## src/rtl/instr_fetch_unit.sv

```systemverilog
// Instruction fetch: owns the PC, issues word reads, buffers returned words for decode.
// Optional IFU_PERF_CNT_EN adds Perf_Fetched / Perf_Stall counters.
module instr_fetch_unit #(
  parameter logic [31:0] RESET_VECTOR = 32'h0000_0000,
  parameter int          BUF_DEPTH    = 2
) (
  input  logic        Clk,
  input  logic        Rst,
  output logic        Imem_Req,
  output logic [31:0] Imem_Addr,
  input  logic        Imem_Ready,
  input  logic        Imem_Rvalid,
  input  logic [31:0] Imem_Rdata,
  output logic [31:0] Instruction,
  output logic [31:0] Instr_PC,
  output logic        Instr_Valid,
  input  logic        Instr_Ready,
  input  logic        PC_Sel,
  input  logic [31:0] Branch_Target,
  input  logic        Clk_Enable
`ifdef IFU_PERF_CNT_EN
  ,
  output logic [31:0] Perf_Fetched,
  output logic [31:0] Perf_Stall
`endif
);

  localparam int PW = $clog2(BUF_DEPTH);
  localparam int CW = PW + 1;

  logic [31:0]   pc_q, pc_d, rpc_q, rpc_d;
  logic [PW-1:0] wptr_q, wptr_d, rptr_q, rptr_d;
  logic [CW-1:0] cnt_q, cnt_d, infl_q, infl_d, drop_q, drop_d;
  logic [31:0]   buf_instr_q [BUF_DEPTH];
  logic [31:0]   buf_pc_q    [BUF_DEPTH];
  logic          issue, accept, redir, push, pop;
  logic [31:0]   tgt;
  logic          unused_bt;

  assign tgt       = {Branch_Target[31:2], 2'b00};
  assign unused_bt = ^Branch_Target[1:0];

  // Credit counts both buffered words and reads still in flight, so every response has a slot.
  assign Imem_Req    = !Rst && Clk_Enable &&
                       (((CW+1)'(cnt_q) + (CW+1)'(infl_q)) < (CW+1)'(BUF_DEPTH));
  assign Imem_Addr   = pc_q;
  assign Instr_Valid = (cnt_q != '0);
  assign Instruction = buf_instr_q[rptr_q];
  assign Instr_PC    = buf_pc_q[rptr_q];

  always_comb begin
    issue  = Imem_Req && Imem_Ready;
    accept = Instr_Valid && Instr_Ready;
    redir  = accept && PC_Sel;
    push   = Imem_Rvalid && !redir && (drop_q == '0);
    pop    = accept && !redir;
    infl_d = infl_q + CW'(issue) - CW'(Imem_Rvalid);
    pc_d   = pc_q;
    rpc_d  = rpc_q;
    wptr_d = wptr_q;
    rptr_d = rptr_q;
    cnt_d  = cnt_q;
    drop_d = drop_q;
    if (redir) begin
      // Everything still outstanding after this edge, including a coincident issue, is stale.
      pc_d   = tgt;
      rpc_d  = tgt;
      wptr_d = '0;
      rptr_d = '0;
      cnt_d  = '0;
      drop_d = infl_d;
    end else begin
      if (issue) pc_d = pc_q + 32'd4;
      if (Imem_Rvalid && drop_q != '0) drop_d = drop_q - CW'(1);
      if (push) begin
        rpc_d  = rpc_q + 32'd4;
        wptr_d = wptr_q + PW'(1);
      end
      if (pop) rptr_d = rptr_q + PW'(1);
      cnt_d = cnt_q + CW'(push) - CW'(pop);
    end
  end

  always_ff @(posedge Clk or posedge Rst) begin
    if (Rst) begin
      pc_q   <= RESET_VECTOR;
      rpc_q  <= RESET_VECTOR;
      wptr_q <= '0;
      rptr_q <= '0;
      cnt_q  <= '0;
      infl_q <= '0;
      drop_q <= '0;
    end else begin
      pc_q   <= pc_d;
      rpc_q  <= rpc_d;
      wptr_q <= wptr_d;
      rptr_q <= rptr_d;
      cnt_q  <= cnt_d;
      infl_q <= infl_d;
      drop_q <= drop_d;
    end
  end

  always_ff @(posedge Clk or posedge Rst) begin
    if (Rst) begin
      for (int i = 0; i < BUF_DEPTH; i++) begin
        buf_instr_q[i] <= '0;
        buf_pc_q[i]    <= '0;
      end
    end else if (push) begin
      buf_instr_q[wptr_q] <= Imem_Rdata;
      buf_pc_q[wptr_q]    <= rpc_q;
    end
  end

`ifdef IFU_PERF_CNT_EN
  logic [31:0] fetched_q, stall_q;

  always_ff @(posedge Clk or posedge Rst) begin
    if (Rst) begin
      fetched_q <= '0;
      stall_q   <= '0;
    end else begin
      if (accept)                     fetched_q <= fetched_q + 32'd1;
      if (!Instr_Valid && Clk_Enable) stall_q   <= stall_q + 32'd1;
    end
  end

  assign Perf_Fetched = fetched_q;
  assign Perf_Stall   = stall_q;
`endif

endmodule

```

## config.mk

```make
export PLATFORM = asap7
export DESIGN_NAME = instr_fetch_unit
export DESIGN_NICKNAME = d
export VERILOG_FILES = /design/src/rtl/instr_fetch_unit.sv
export SDC_FILE = /design/constraint.sdc
export NUM_CORES = 1
export LEC_CHECK = 0
export ABC_AREA = 1
export BUFFER_PORTS_ARGS = -buffer_cell BUFx2_ASAP7_75t_R
export CORE_ASPECT_RATIO = 1.1
export CORE_MARGIN = 1
export CORE_UTILIZATION = 60
export CORNER = TC
export CTS_BUF_LIST = BUFx4_ASAP7_75t_R
export DETAILED_ROUTE_END_ITERATION = 7
export PLACE_DENSITY_LB_ADDON = 0.1
export SYNTH_ARGS = -nofsm -noshare
export SYNTH_HDL_FRONTEND = slang
export SYNTH_SLANG_ARGS = --single-unit
```

## constraint.sdc

```tcl
# times in ps, capacitances in fF
create_clock -name Clk -period 2190 [get_ports Clk]
set_clock_uncertainty 5 [all_clocks]
set_input_delay 438 -clock Clk [delete_from_list [all_inputs] [get_ports Clk]]
set_output_delay 438 -clock Clk [all_outputs]
set_load 5 [all_outputs]
```

## asap7_excerpts/config.mk

```make
# Excerpt of asap7/config.mk
# The design's config.mk overrides what is set with ?=.
export DONT_USE_CELLS          = *x1p*_ASAP7* *xp*_ASAP7*
export DONT_USE_CELLS          += SDF* ICG*
export IO_PLACER_H             ?= M4
export IO_PLACER_V             ?= M5
export PLACE_DENSITY ?= 0.60
export MIN_ROUTING_LAYER       ?= M2
export MIN_CLK_ROUTING_LAYER   ?= M4
export MAX_ROUTING_LAYER       ?= M7
```

## asap7_excerpts/tech.lef

```lef
# Excerpt of asap7/lef/asap7_tech_1x_201209.lef
LAYER M1
  TYPE ROUTING ;
  DIRECTION VERTICAL ;
  PITCH 0.036 ;
  WIDTH 0.018 ;
END M1
LAYER M2
  TYPE ROUTING ;
  DIRECTION HORIZONTAL ;
  WIDTH 0.018 ;
  PITCH 0.045 0.036 ;
END M2
LAYER M3
  TYPE ROUTING ;
  DIRECTION VERTICAL ;
  PITCH 0.036 ;
  WIDTH 0.018 ;
END M3
LAYER M4
  TYPE ROUTING ;
  DIRECTION HORIZONTAL ;
  PITCH 0.048 ;
  WIDTH 0.024 ;
END M4
LAYER M5
  TYPE ROUTING ;
  DIRECTION VERTICAL ;
  PITCH 0.048 ;
  WIDTH 0.024 ;
END M5
LAYER M6
  TYPE ROUTING ;
  DIRECTION HORIZONTAL ;
  PITCH 0.064 ;
  WIDTH 0.032 ;
END M6
LAYER M7
  TYPE ROUTING ;
  DIRECTION VERTICAL ;
  PITCH 0.064 ;
  WIDTH 0.032 ;
  TYPE ROUTING ;
  DIRECTION VERTICAL ;
END M7
# Excerpt of asap7/lef/asap7sc7p5t_28_R_1x_220121a.lef
SITE asap7sc7p5t
  CLASS CORE ;
  SIZE 0.054 BY 0.270 ;
END asap7sc7p5t
```

## asap7_excerpts/setRC.tcl

```tcl
# Excerpt of asap7/setRC.tcl
# Resistance in kohm and capacitance in fF, per um of wire. Final timing uses extracted values instead.
set_layer_rc -layer M2 -resistance 4.62311E-02 -capacitance 1.84542E-01
set_layer_rc -layer M3 -resistance 3.63251E-02 -capacitance 1.53955E-01
set_layer_rc -layer M4 -resistance 2.03083E-02 -capacitance 1.89434E-01
set_layer_rc -layer M5 -resistance 1.93005E-02 -capacitance 1.71593E-01
set_layer_rc -layer M6 -resistance 1.18619E-02 -capacitance 1.76146E-01
set_layer_rc -layer M7 -resistance 1.25311E-02 -capacitance 1.47030E-01
set_wire_rc -signal -resistance 3.23151E-02 -capacitance 1.73323E-01
set_wire_rc -clock -resistance 5.13971E-02 -capacitance 1.44549E-01
```

## asap7_excerpts/cells.lib

```liberty
/* Parts of the Liberty data used for synthesis and timing (excerpt, values as in the source). It
   holds, for a selection of cell families, the type with the most instances after synthesis of the
   first run. Some cells of the worst setup path after layout of the first run are included. Some of
   that path's arcs have their delay table, in full. All files have the units and conditions of the
   first. Everything else is left out. */
/* asap7/lib/NLDM/asap7sc7p5t_AO_RVT_TT_nldm_211120.lib.gz */
library (asap7sc7p5t_AO_RVT_TT_nldm_211120) {
  delay_model : table_lookup;
  capacitive_load_unit (1,ff);
  leakage_power_unit : "1pW";
  time_unit : "1ps";
  voltage_unit : "1V";
  nom_temperature : 25;
  nom_voltage : 0.7;
  operating_conditions (PVT_0P7V_25C) {
    process : 1;
    temperature : 25;
    voltage : 0.7;
  }
  cell (AOI21x1_ASAP7_75t_R) {
    area : 0.11664;
    leakage_power () {
      value : 126.959;
    }
    pin (Y) {
      direction : output;
      function : "(!A1 * !B) + (!A2 * !B)";
    }
    pin (A1) {
      direction : input;
      capacitance : 1.11252;
    }
    pin (A2) {
      direction : input;
      capacitance : 0.963289;
    }
    pin (B) {
      direction : input;
      capacitance : 1.13437;
    }
  }
}
/* asap7/lib/NLDM/asap7sc7p5t_INVBUF_RVT_TT_nldm_220122.lib.gz */
library (asap7sc7p5t_INVBUF_RVT_TT_nldm_211120) {
  lu_table_template (delay_template_7x7_x1) {
    variable_1 : input_net_transition;
    variable_2 : total_output_net_capacitance;
  }
  cell (BUFx2_ASAP7_75t_R) {
    area : 0.0729;
    pin (Y) {
      direction : output;
      function : "A";
      timing () {
        related_pin : "A";
        timing_sense : positive_unate;
        timing_type : combinational;
        cell_rise (delay_template_7x7_x1) {
          index_1 ("5, 10, 20, 40, 80, 160, 320");
          index_2 ("1.44, 2.88, 5.76, 11.52, 23.04, 46.08, 92.16");
          values ( \
            "17.1391, 20.4947, 26.5415, 38.1179, 60.9729, 106.576, 197.685", \
            "18.9382, 22.2233, 28.3809, 39.8884, 62.7182, 108.327, 199.436", \
            "22.2077, 25.515, 31.5351, 43.0399, 65.9169, 111.526, 202.637", \
            "27.6291, 31.04, 37.1229, 48.6769, 71.4952, 117.088, 208.215", \
            "34.9755, 38.488, 44.615, 56.2311, 79.1033, 124.755, 215.846", \
            "44.65, 48.4698, 54.6971, 66.3408, 89.2373, 135.164, 226.117", \
            "56.8816, 61.3067, 67.9985, 79.7046, 102.412, 148.057, 239.265" \
          );
        }
      }
    }
    pin (A) {
      direction : input;
      capacitance : 0.534279;
    }
  }
  cell (INVx1_ASAP7_75t_R) {
    area : 0.04374;
    leakage_power () {
      value : 51.1588;
    }
    pin (Y) {
      direction : output;
      function : "!A";
    }
    pin (A) {
      direction : input;
      capacitance : 0.619928;
    }
  }
}
/* asap7/lib/NLDM/asap7sc7p5t_SEQ_RVT_TT_nldm_220123.lib */
library (asap7sc7p5t_SEQ_RVT_TT_nldm_220123) {
  cell (DFFASRHQNx1_ASAP7_75t_R) {
    area : 0.37908;
    leakage_power () {
      value : 288.555;
    }
    pin (QN) {
      direction : output;
      function : "IQN";
    }
    pin (CLK) {
      direction : input;
      capacitance : 0.462899;
    }
    pin (D) {
      direction : input;
      capacitance : 0.561679;
    }
    pin (RESETN) {
      direction : input;
      capacitance : 0.73979;
    }
    pin (SETN) {
      direction : input;
      capacitance : 1.07945;
    }
    ff (IQN,IQNN) {
      clear : "!SETN";
      clocked_on : "CLK";
      next_state : "!D";
      preset : "!RESETN";
    }
  }
}
/* asap7/lib/NLDM/asap7sc7p5t_SIMPLE_RVT_TT_nldm_211120.lib.gz */
library (asap7sc7p5t_SIMPLE_RVT_TT_nldm_211120) {
  lu_table_template (delay_template_7x7_x1) {
    variable_1 : input_net_transition;
    variable_2 : total_output_net_capacitance;
  }
  cell (NAND2x1_ASAP7_75t_R) {
    area : 0.08748;
    leakage_power () {
      value : 91.2355;
    }
    pin (Y) {
      direction : output;
      function : "(!A) + (!B)";
      timing () {
        related_pin : "B";
        timing_sense : negative_unate;
        timing_type : combinational;
        cell_fall (delay_template_7x7_x1) {
          index_1 ("5, 10, 20, 40, 80, 160, 320");
          index_2 ("0.72, 1.44, 2.88, 5.76, 11.52, 23.04, 46.08");
          values ( \
            "6.5223, 8.65977, 12.8212, 21.0656, 37.5115, 70.413, 136.198", \
            "8.14373, 10.2745, 14.4145, 22.6994, 39.1016, 72.107, 137.834", \
            "10.2158, 13.1088, 17.7457, 25.9856, 42.3784, 75.3163, 141.036", \
            "12.9037, 16.8992, 23.1671, 32.7547, 49.335, 82.1571, 147.899", \
            "15.9811, 21.3879, 30.0204, 43.0511, 62.8081, 95.4389, 161.352", \
            "19.2702, 26.6206, 38.4652, 56.308, 82.4591, 122.475, 188.335", \
            "21.6028, 31.7518, 47.6553, 72.2157, 108.6, 161.703, 241.635" \
          );
        }
      }
    }
    pin (A) {
      direction : input;
      capacitance : 0.990183;
    }
    pin (B) {
      direction : input;
      capacitance : 0.990331;
    }
  }
  cell (NOR2x1_ASAP7_75t_R) {
    area : 0.08748;
    leakage_power () {
      value : 82.0628;
    }
    pin (Y) {
      direction : output;
      function : "(!A * !B)";
    }
    pin (A) {
      direction : input;
      capacitance : 1.00136;
    }
    pin (B) {
      direction : input;
      capacitance : 1.01718;
    }
  }
}
```

# Use of the excerpt's cells after synthesis of the first run
[synth_cells_by_type]
columns = ["cell_type", "count", "total_area_um2"]
rows = [
  ["DFFASRHQNx1", 192, 72.783],
  ["NOR2x1", 187, 16.359],
  ["NAND2x1", 162, 14.172],
  ["INVx1", 101, 4.418],
  ["AOI21x1", 100, 11.664],
  ["BUFx2", 42, 3.062],
  ["other types (30)", 449, 46.627],
  ["all cells", 1233, 169.084],
]

# Cell delays on the worst setup path of the routed design of the first run
# Loads are pin plus wire capacitance. Wire resistance can move a delay away from a plain table lookup.
[layout_path_start]
path_type = "in2out"
input_arrival_ps = 438.0
[layout_path_arcs]
columns = ["cell_type", "pins", "edges", "input_wire_delay_ps", "in_slew_ps", "output_load_fF", "cell_delay_ps"]
rows = [
  ["BUFx2", "A->Y", "fall->fall", 0.0, 0.1, 2.35, 18.7],
  ["INVx4", "A->Y", "fall->rise", 0.1, 12.8, 51.23, 41.5],
  ["NAND2x1", "B->Y", "rise->fall", 31.7, 159.2, 1.67, 28.4],
  ["AOI211x1", "B->Y", "fall->rise", 0.1, 39.4, 3.15, 35.8],
  ["BUFx2", "A->Y", "rise->rise", 0.2, 52.2, 5.12, 37.8],
]
[layout_capture]
arrival_time_ps = 632.9
required_time_ps = 1747.0
slack_ps = 1114.1

==> flow_summary.ini, run 1 <==
[detailed_routing]
detail-route-antenna-nets = 0
detail_route.first_pass.iterations = 4
initialDrtViolationCount = 261
viasPerCell = 6.85
drt_drc_violations_left = 0
vias = 11543
wire_per_inst_um = 1.94
wl_um = 3280

[worst_setup_path]
worst_r2r_startpoint = drop_q[0]$_DFFE_PP0P_
critPathBufInv = 3
critical_path_class = in2out
critical-path-top-cell-by-count = BUFx2_ASAP7_75t_R
critical-path-slowest-cell = INVx4_ASAP7_75t_R
max_stage_delay_ps = 42
critical_path_required_ps = 1747
crit_start = Rst
timing.critical_path.to_type = output pin
worstPathArrival_ps = 633
critPathTopFamily = buffers and inverters
critPathMaxFanout = 54
worstPathCellList = BUFx2 > INVx4 > NAND2x1 > AOI211x1 > BUFx2
startpoint_type_of_the_worst_setup_path = input pin

[clocking]
cts.htree.levels = 4
cts.sinks = 192
clkSlewWorstSetupHoldPaths_ps = 27
post_cts_setup_driven_buffer_insertion_count = 0
postCtsHoldBufs = 0
post_cts_resized = 0
ctsLongestPathBuffers = 2
cts_tree = built
clock_latency_of_the_later_clocked_register_in_the_worst_skew_pair_ps = 79
root_buffer = BUFx4_ASAP7_75t_R
number_of_clock_buffers_inserted_by_tritoncts = 17

[global_routing]
number_of_global_route_vias_before_repair = 10682
maximum_number_of_pins_on_one_net_before_global_route_repair = 79
grt-ovfl-total = 0
grt_pass1_wl_um = 5320
grtUsageTotal = 0.114

[logic_synthesis]
yosysUniqueCellTypes = 36
yosys.area.top_type = DFFASRHQNx1_ASAP7_75t_R
synth_cells = 1233
synth.top_cells.by_count = DFFASRHQNx1_ASAP7_75t_R, NOR2x1_ASAP7_75t_R, NAND2x1_ASAP7_75t_R, INVx1_ASAP7_75t_R, AOI21x1_ASAP7_75t_R
fraction_of_synthesized_cell_area_taken_by_the_top_area_cell_type = 0.430
postSynth.asyncResetShare = 1.00
yosys-top-cells-area = DFFASRHQNx1_ASAP7_75t_R, NOR2x1_ASAP7_75t_R, NAND2x1_ASAP7_75t_R
syn_avg_cell_area_um2 = 0.137
synth_sequential_area_ratio = 0.430
post-synth-top-count-cell = DFFASRHQNx1_ASAP7_75t_R
ys_ff_latch = 192
yosys_most_used_dff = DFFASRHQNx1_ASAP7_75t_R
post_synth_instance_area_um2 = 169
ys.warnings.count = 1

[hold_path]
min_path_type = reg2reg
hp-start = rpc_q[16]$_DFFE_PP0P_

[pwr]
cellPowerDensity_mw_per_mm2 = 3350
ir_worst_vdd_mv = 1.33
total_power_mw = 0.639
leak_pwr_nw = 121

[timing]
timing.slew.headroom = 0.136
drv_slew = 0
tightestPinTransition_ps = 276
finalWorstPathRequiredPeriod_ps = 1076
hold_violations = 0
fmaxAchievable_ghz = 0.929
setup-violations-final = 0
setup_tns_ps = 0
fin_crit_sh = 0.491
grt_setup_unrepaired = false
setup_ws_ps = 1114

[final_layout]
fillers = 1514
antenna_cells = 0
area_delta_synth_final_pct = 12.8
final_nets = 1617
drive_gt1_frac = 0.295
finish.instance_area_um2 = 191
area.sequential_um2 = 72.8
multiInputGateArea_um2 = 85.4

[floorplanning]
start_util = 0.614
design.die.area_um2 = 353
core_area_um2 = 275
dieWidth_um = 18.0
fp.dieH_um = 19.6
rows = 64
boundaryPins = 169

[status]
result_of_the_run = complete, no violations

[place]
routabilityCongestion = 0.583
place_area_um2 = 188
placement.io_buffers = 162
post-dp-hpwl_um = 2320
post-place-ws_ps = 1129

[run]
max_cap_viol_count = 0
[sequential cells by signal, indices dropped and copies added, names as in the netlist]
signal and flops:
rptr_q 1, Imem_Addr 30, buf_instr_q 64, rpc_q 30, cnt_q 2, wptr_q 1, infl_q 2, buf_pc_q 60
drop_q 2
[worst reg2reg max path, delay by kind of cell (launching register included)]
kind | cells | stage delay (ps)
buffers and inverters | 3 | 181
AND/OR/NAND/NOR | 3 | 154
AO/OA/AOI/OAI | 1 | 104
flip-flops | 1 | 69
[power by group]
| part | internal (mW) | total (mW) | switching [mW] |
|---|---|---|---|
| clock network | 0.0200 | 0.0533 | 0.0333 |
| logic | 0.153 | 0.363 | 0.210 |
| registers | 0.174 | 0.222 | 0.0479 |
| total | 0.347 | 0.639 | 0.291 |
[placed cells by master, fill, tap and decap left out, types with 33 or more instances in the layout]
cell                     instances
AOI21x1_ASAP7_75t_R            100
TIEHIx1_ASAP7_75t_R            192
BUFx2_ASAP7_75t_R              162
OA21x2_ASAP7_75t_R              95
DFFASRHQNx1_ASAP7_75t_R        192
NOR2x1_ASAP7_75t_R             187
AO21x1_ASAP7_75t_R              60
INVx1_ASAP7_75t_R               99
AND2x2_ASAP7_75t_R              98
AO21x2_ASAP7_75t_R              40
NAND2x1_ASAP7_75t_R            162
OAI21x1_ASAP7_75t_R             33
[final cells by class]
type / count / share of cell area
Clock inverter: 7 / 0.00275
Multi-Input combinational cell: 864 / 0.448
Sequential cell: 192 / 0.382
Timing Repair Buffer: 172 / 0.0665
Tie cell: 196 / 0.0450
Inverter: 103 / 0.0242
Clock buffer: 23 / 0.0123
Tap cell: 128 / 0.0196
[worst paths after layout]
check	cells past startpoint	slack [ps]	end
hold reg to reg	1	63	rpc_q[16]$_DFFE_PP0P_
setup reg to reg	7	1656	buf_pc_q[26]$_DFFE_PP0P_
hold / removal	1	63	rpc_q[16]$_DFFE_PP0P_
max in group asynchronous	4	1511	rpc_q[9]$_DFFE_PP0P_
setup / recovery	5	1114	Imem_Req
min in group asynchronous	2	372	buf_instr_q[62]$_DFFE_PP0P_
[metal layers]
| metal | track usage | share of wire | routed length, um |
|---|---|---|---|
| M2 | 0.277 | 0.37 | 1220 |
| M7 | 0 | 0 | 0 |
| M6 | 0 | 0 | 0 |
| M5 | 0.0306 | 0.031 | 100 |
| M4 | 0.0261 | 0.096 | 315 |
| M3 | 0.228 | 0.50 | 1640 |
[logic make-up (layout without fill, tap and decap cells)]
group,after synthesis,in the layout,synth area share
and+or+nand+nor,502,502,0.272
DFF,192,192,0.430
xor gates and xnor gates,4,4,0.00379
AOI/OAI and AO/OA,358,358,0.230
buffers and inverters,175,305,0.0638
other,2,196,0.000517
[metrics by stage]
step           utilization  hold WS (ps)  std cells
6_report             0.693          63.4       1685
5_1_grt              0.693          66.3       1685
4_1_cts              0.693          63.4       1685
3_5_place_dp         0.682          63.7       1655
3_3_place_gp         0.682          63.8       1655
2_1_floorplan            -          60.8       1427
No activity file was read; power rests on OpenSTA's default activity.
==> run 2, diff against run 1 <==
--- a/config.mk
+++ b/config.mk
@@ -9,7 +9,7 @@
 export BUFFER_PORTS_ARGS = -buffer_cell BUFx2_ASAP7_75t_R
 export CORE_ASPECT_RATIO = 1.1
 export CORE_MARGIN = 1
-export CORE_UTILIZATION = 60
+export CORE_UTILIZATION = 54
 export CORNER = TC
 export CTS_BUF_LIST = BUFx4_ASAP7_75t_R
 export DETAILED_ROUTE_END_ITERATION = 7
==> constraint.sdc (replaced) <==
# times in ps, capacitances in fF
create_clock -name Clk -period 920 [get_ports Clk]
set_clock_uncertainty 5 [all_clocks]
set_input_delay 184 -clock Clk [delete_from_list [all_inputs] [get_ports Clk]]
set_output_delay 184 -clock Clk [all_outputs]
set_load 5 [all_outputs]
==> run 2 against run 1 <==
  * Register-to-register slack got worse by 1200 ps
  * Worst setup slack got worse by 850 ps
  * Critical path depth unchanged
  * Via count decreased by 1.3%
  * Routed wire length increased by 1.5%
  * Critical endpoint is now Instruction[2]
  * Global-route usage decreased by 0.97 points
  * Sequential power increased by 140%
  * Worst hold slack got worse by 0.40 ps
  * Largest power group unchanged
  * Design area increased by 0.24%
  * Final cell count increased by 0.42%
==> flow_summary.ini, run 2 (synthesized netlist as in run 1, its figures left out) <==
[timing]
tightestPinTransition_ps = 281
setup_ws_ps = 261
fin_crit_sh = 0.716
drv_slew = 0
setup_tns_ps = 0
grt_setup_unrepaired = false
finalWorstPathRequiredPeriod_ps = 659
hold_violations = 0
fmaxAchievable_ghz = 1.52
timing.slew.headroom = 0.123
setup-violations-final = 0

[clocking]
post_cts_resized = 0
post_cts_setup_driven_buffer_insertion_count = 0
cts.sinks = 192
clkSlewWorstSetupHoldPaths_ps = 28
ctsLongestPathBuffers = 2
number_of_clock_buffers_inserted_by_tritoncts = 17
cts.htree.levels = 4
cts_tree = built
postCtsHoldBufs = 0
clock_latency_of_the_later_clocked_register_in_the_worst_skew_pair_ps = 79
root_buffer = BUFx4_ASAP7_75t_R

[worst_setup_path]
worstPathCellList = BUFx3 > INVx3 > BUFx3 > AOI21x1 > BUFx2
critical_path_required_ps = 731
max_stage_delay_ps = 91
r2r_end = buf_instr_q[60]$_DFFE_PP0P_
timing.critical_path.to_type = output pin
worstPathArrival_ps = 470
critical_path_class = reg2out
startpoint_type_of_the_worst_setup_path = flip-flop
rr_worst_depth = 7
reg2reg_slack_ps = 441
worst_r2r_startpoint = drop_q[1]$_DFFE_PP0P_
critical-path-slowest-cell = BUFx3_ASAP7_75t_R
critPathMaxFanout = 65
critical-path-top-cell-by-count = BUFx3_ASAP7_75t_R

[detailed_routing]
wire_per_inst_um = 1.97
initialDrtViolationCount = 265
detail_route.first_pass.iterations = 4
viasPerCell = 6.74
wl_um = 3330
drt_drc_violations_left = 0
vias = 11397
detail-route-antenna-nets = 0

[place]
post-dp-hpwl_um = 2340
dpl.cell_count = 1661
post-place-ws_ps = 301
routabilityCongestion = 0.563
placement.io_buffers = 162

[global_routing]
number_of_global_route_vias_before_repair = 10563
maximum_number_of_pins_on_one_net_before_global_route_repair = 128
grt-ovfl-total = 0
grtUsageTotal = 0.104
grt_pass1_wl_um = 5300

[hold_path]
min_path_type = reg2reg
hp-start = rpc_q[16]$_DFFE_PP0P_
worst_hold_path_ep = rpc_q[16]$_DFFE_PP0P_
holdPathStages = 1

[floorplanning]
design.die.area_um2 = 388
rows = 68
boundaryPins = 169
fp.dieH_um = 20.6
dieWidth_um = 18.9
start_util = 0.548
core_area_um2 = 308

[final_layout]
largest_register_ff_count = 64
register_bank_with_the_most_flops = buf_instr_q
finalCoreUtilization = 0.620
largest_registers_ranked_by_flip_flop_count = buf_instr_q (64), buf_pc_q (60)
final_nets = 1615
drive_gt1_frac = 0.295
area_delta_synth_final_pct = 13.0
highest_count_cells_in_the_layout_ignoring_fill_and_taps = DFFASRHQNx1_ASAP7_75t_R, TIEHIx1_ASAP7_75t_R, NOR2x1_ASAP7_75t_R
final_cells = 1692
antenna_cells = 0

[pwr]
leak_pwr_nw = 121
cellPowerDensity_mw_per_mm2 = 7950
total_power_mw = 1.52
ir_worst_vdd_mv = 1.94

[run]
max_cap_viol_count = 0

[status]
result_of_the_run = complete, no violations
## run 2: cell type report
cell class,count,area [um^2]
clock buffers,20,2.04
clock inverters,11,1.04
fillers,1797,117
inverters,103,4.64
multi-input cells,864,85.4
flip-flops and latches,192,72.8
well taps,136,3.97
tie cells,196,8.57
repair buffers,170,12.7
## run 2: stage by stage
stage | cell area [um^2] | hold WS (ps)
floorplan | 178 | 60.8
global placement | 188 | 63.7
detailed placement | 188 | 64.3
CTS | 191 | 62.9
global route | 191 | 64.9
finish | 191 | 63.0
## run 2: per-layer routing
layer / GRT usage / vias to the layer above / wire [um]
M1: - / 4394 / -
M2: 0.249 / 6365 / 1310
M3: 0.211 / 552 / 1670
M4: 0.0280 / 86 / 266
M5: 0.0231 / 0 / 79
M6: 0 / 0 / 0
M7: 0 / - / 0
## run 2: worst max-delay path by stage
stage                                        to  depth (start not counted)          startpoint  slack, ps
finish                           Instruction[2]                          5  rptr_q$_DFFE_PP0P_        261
global route                     Instruction[9]                          5  rptr_q$_DFFE_PP0P_        227
CTS                              Instruction[9]                          5  rptr_q$_DFFE_PP0P_        251
detailed placement  buf_instr_q[60]$_DFFE_PP0P_                          8         Imem_Rvalid        301
global placement    buf_instr_q[55]$_DFFE_PP0P_                          8         Imem_Rvalid        308
floorplan                              Imem_Req                          3                 Rst        148
## run 2: worst max-delay path, delay by kind of cell (launching register included)
family / cells / cell delay, ps
AOI/OAI and AO/OA: 1 / 25
buffers and inverters: 4 / 277
DFF: 1 / 59
## run 2: report_power, final
group          switching [mW]  internal, mW
logic                   0.499         0.365
registers               0.114         0.414
clock network          0.0841        0.0437
total                   0.697         0.822
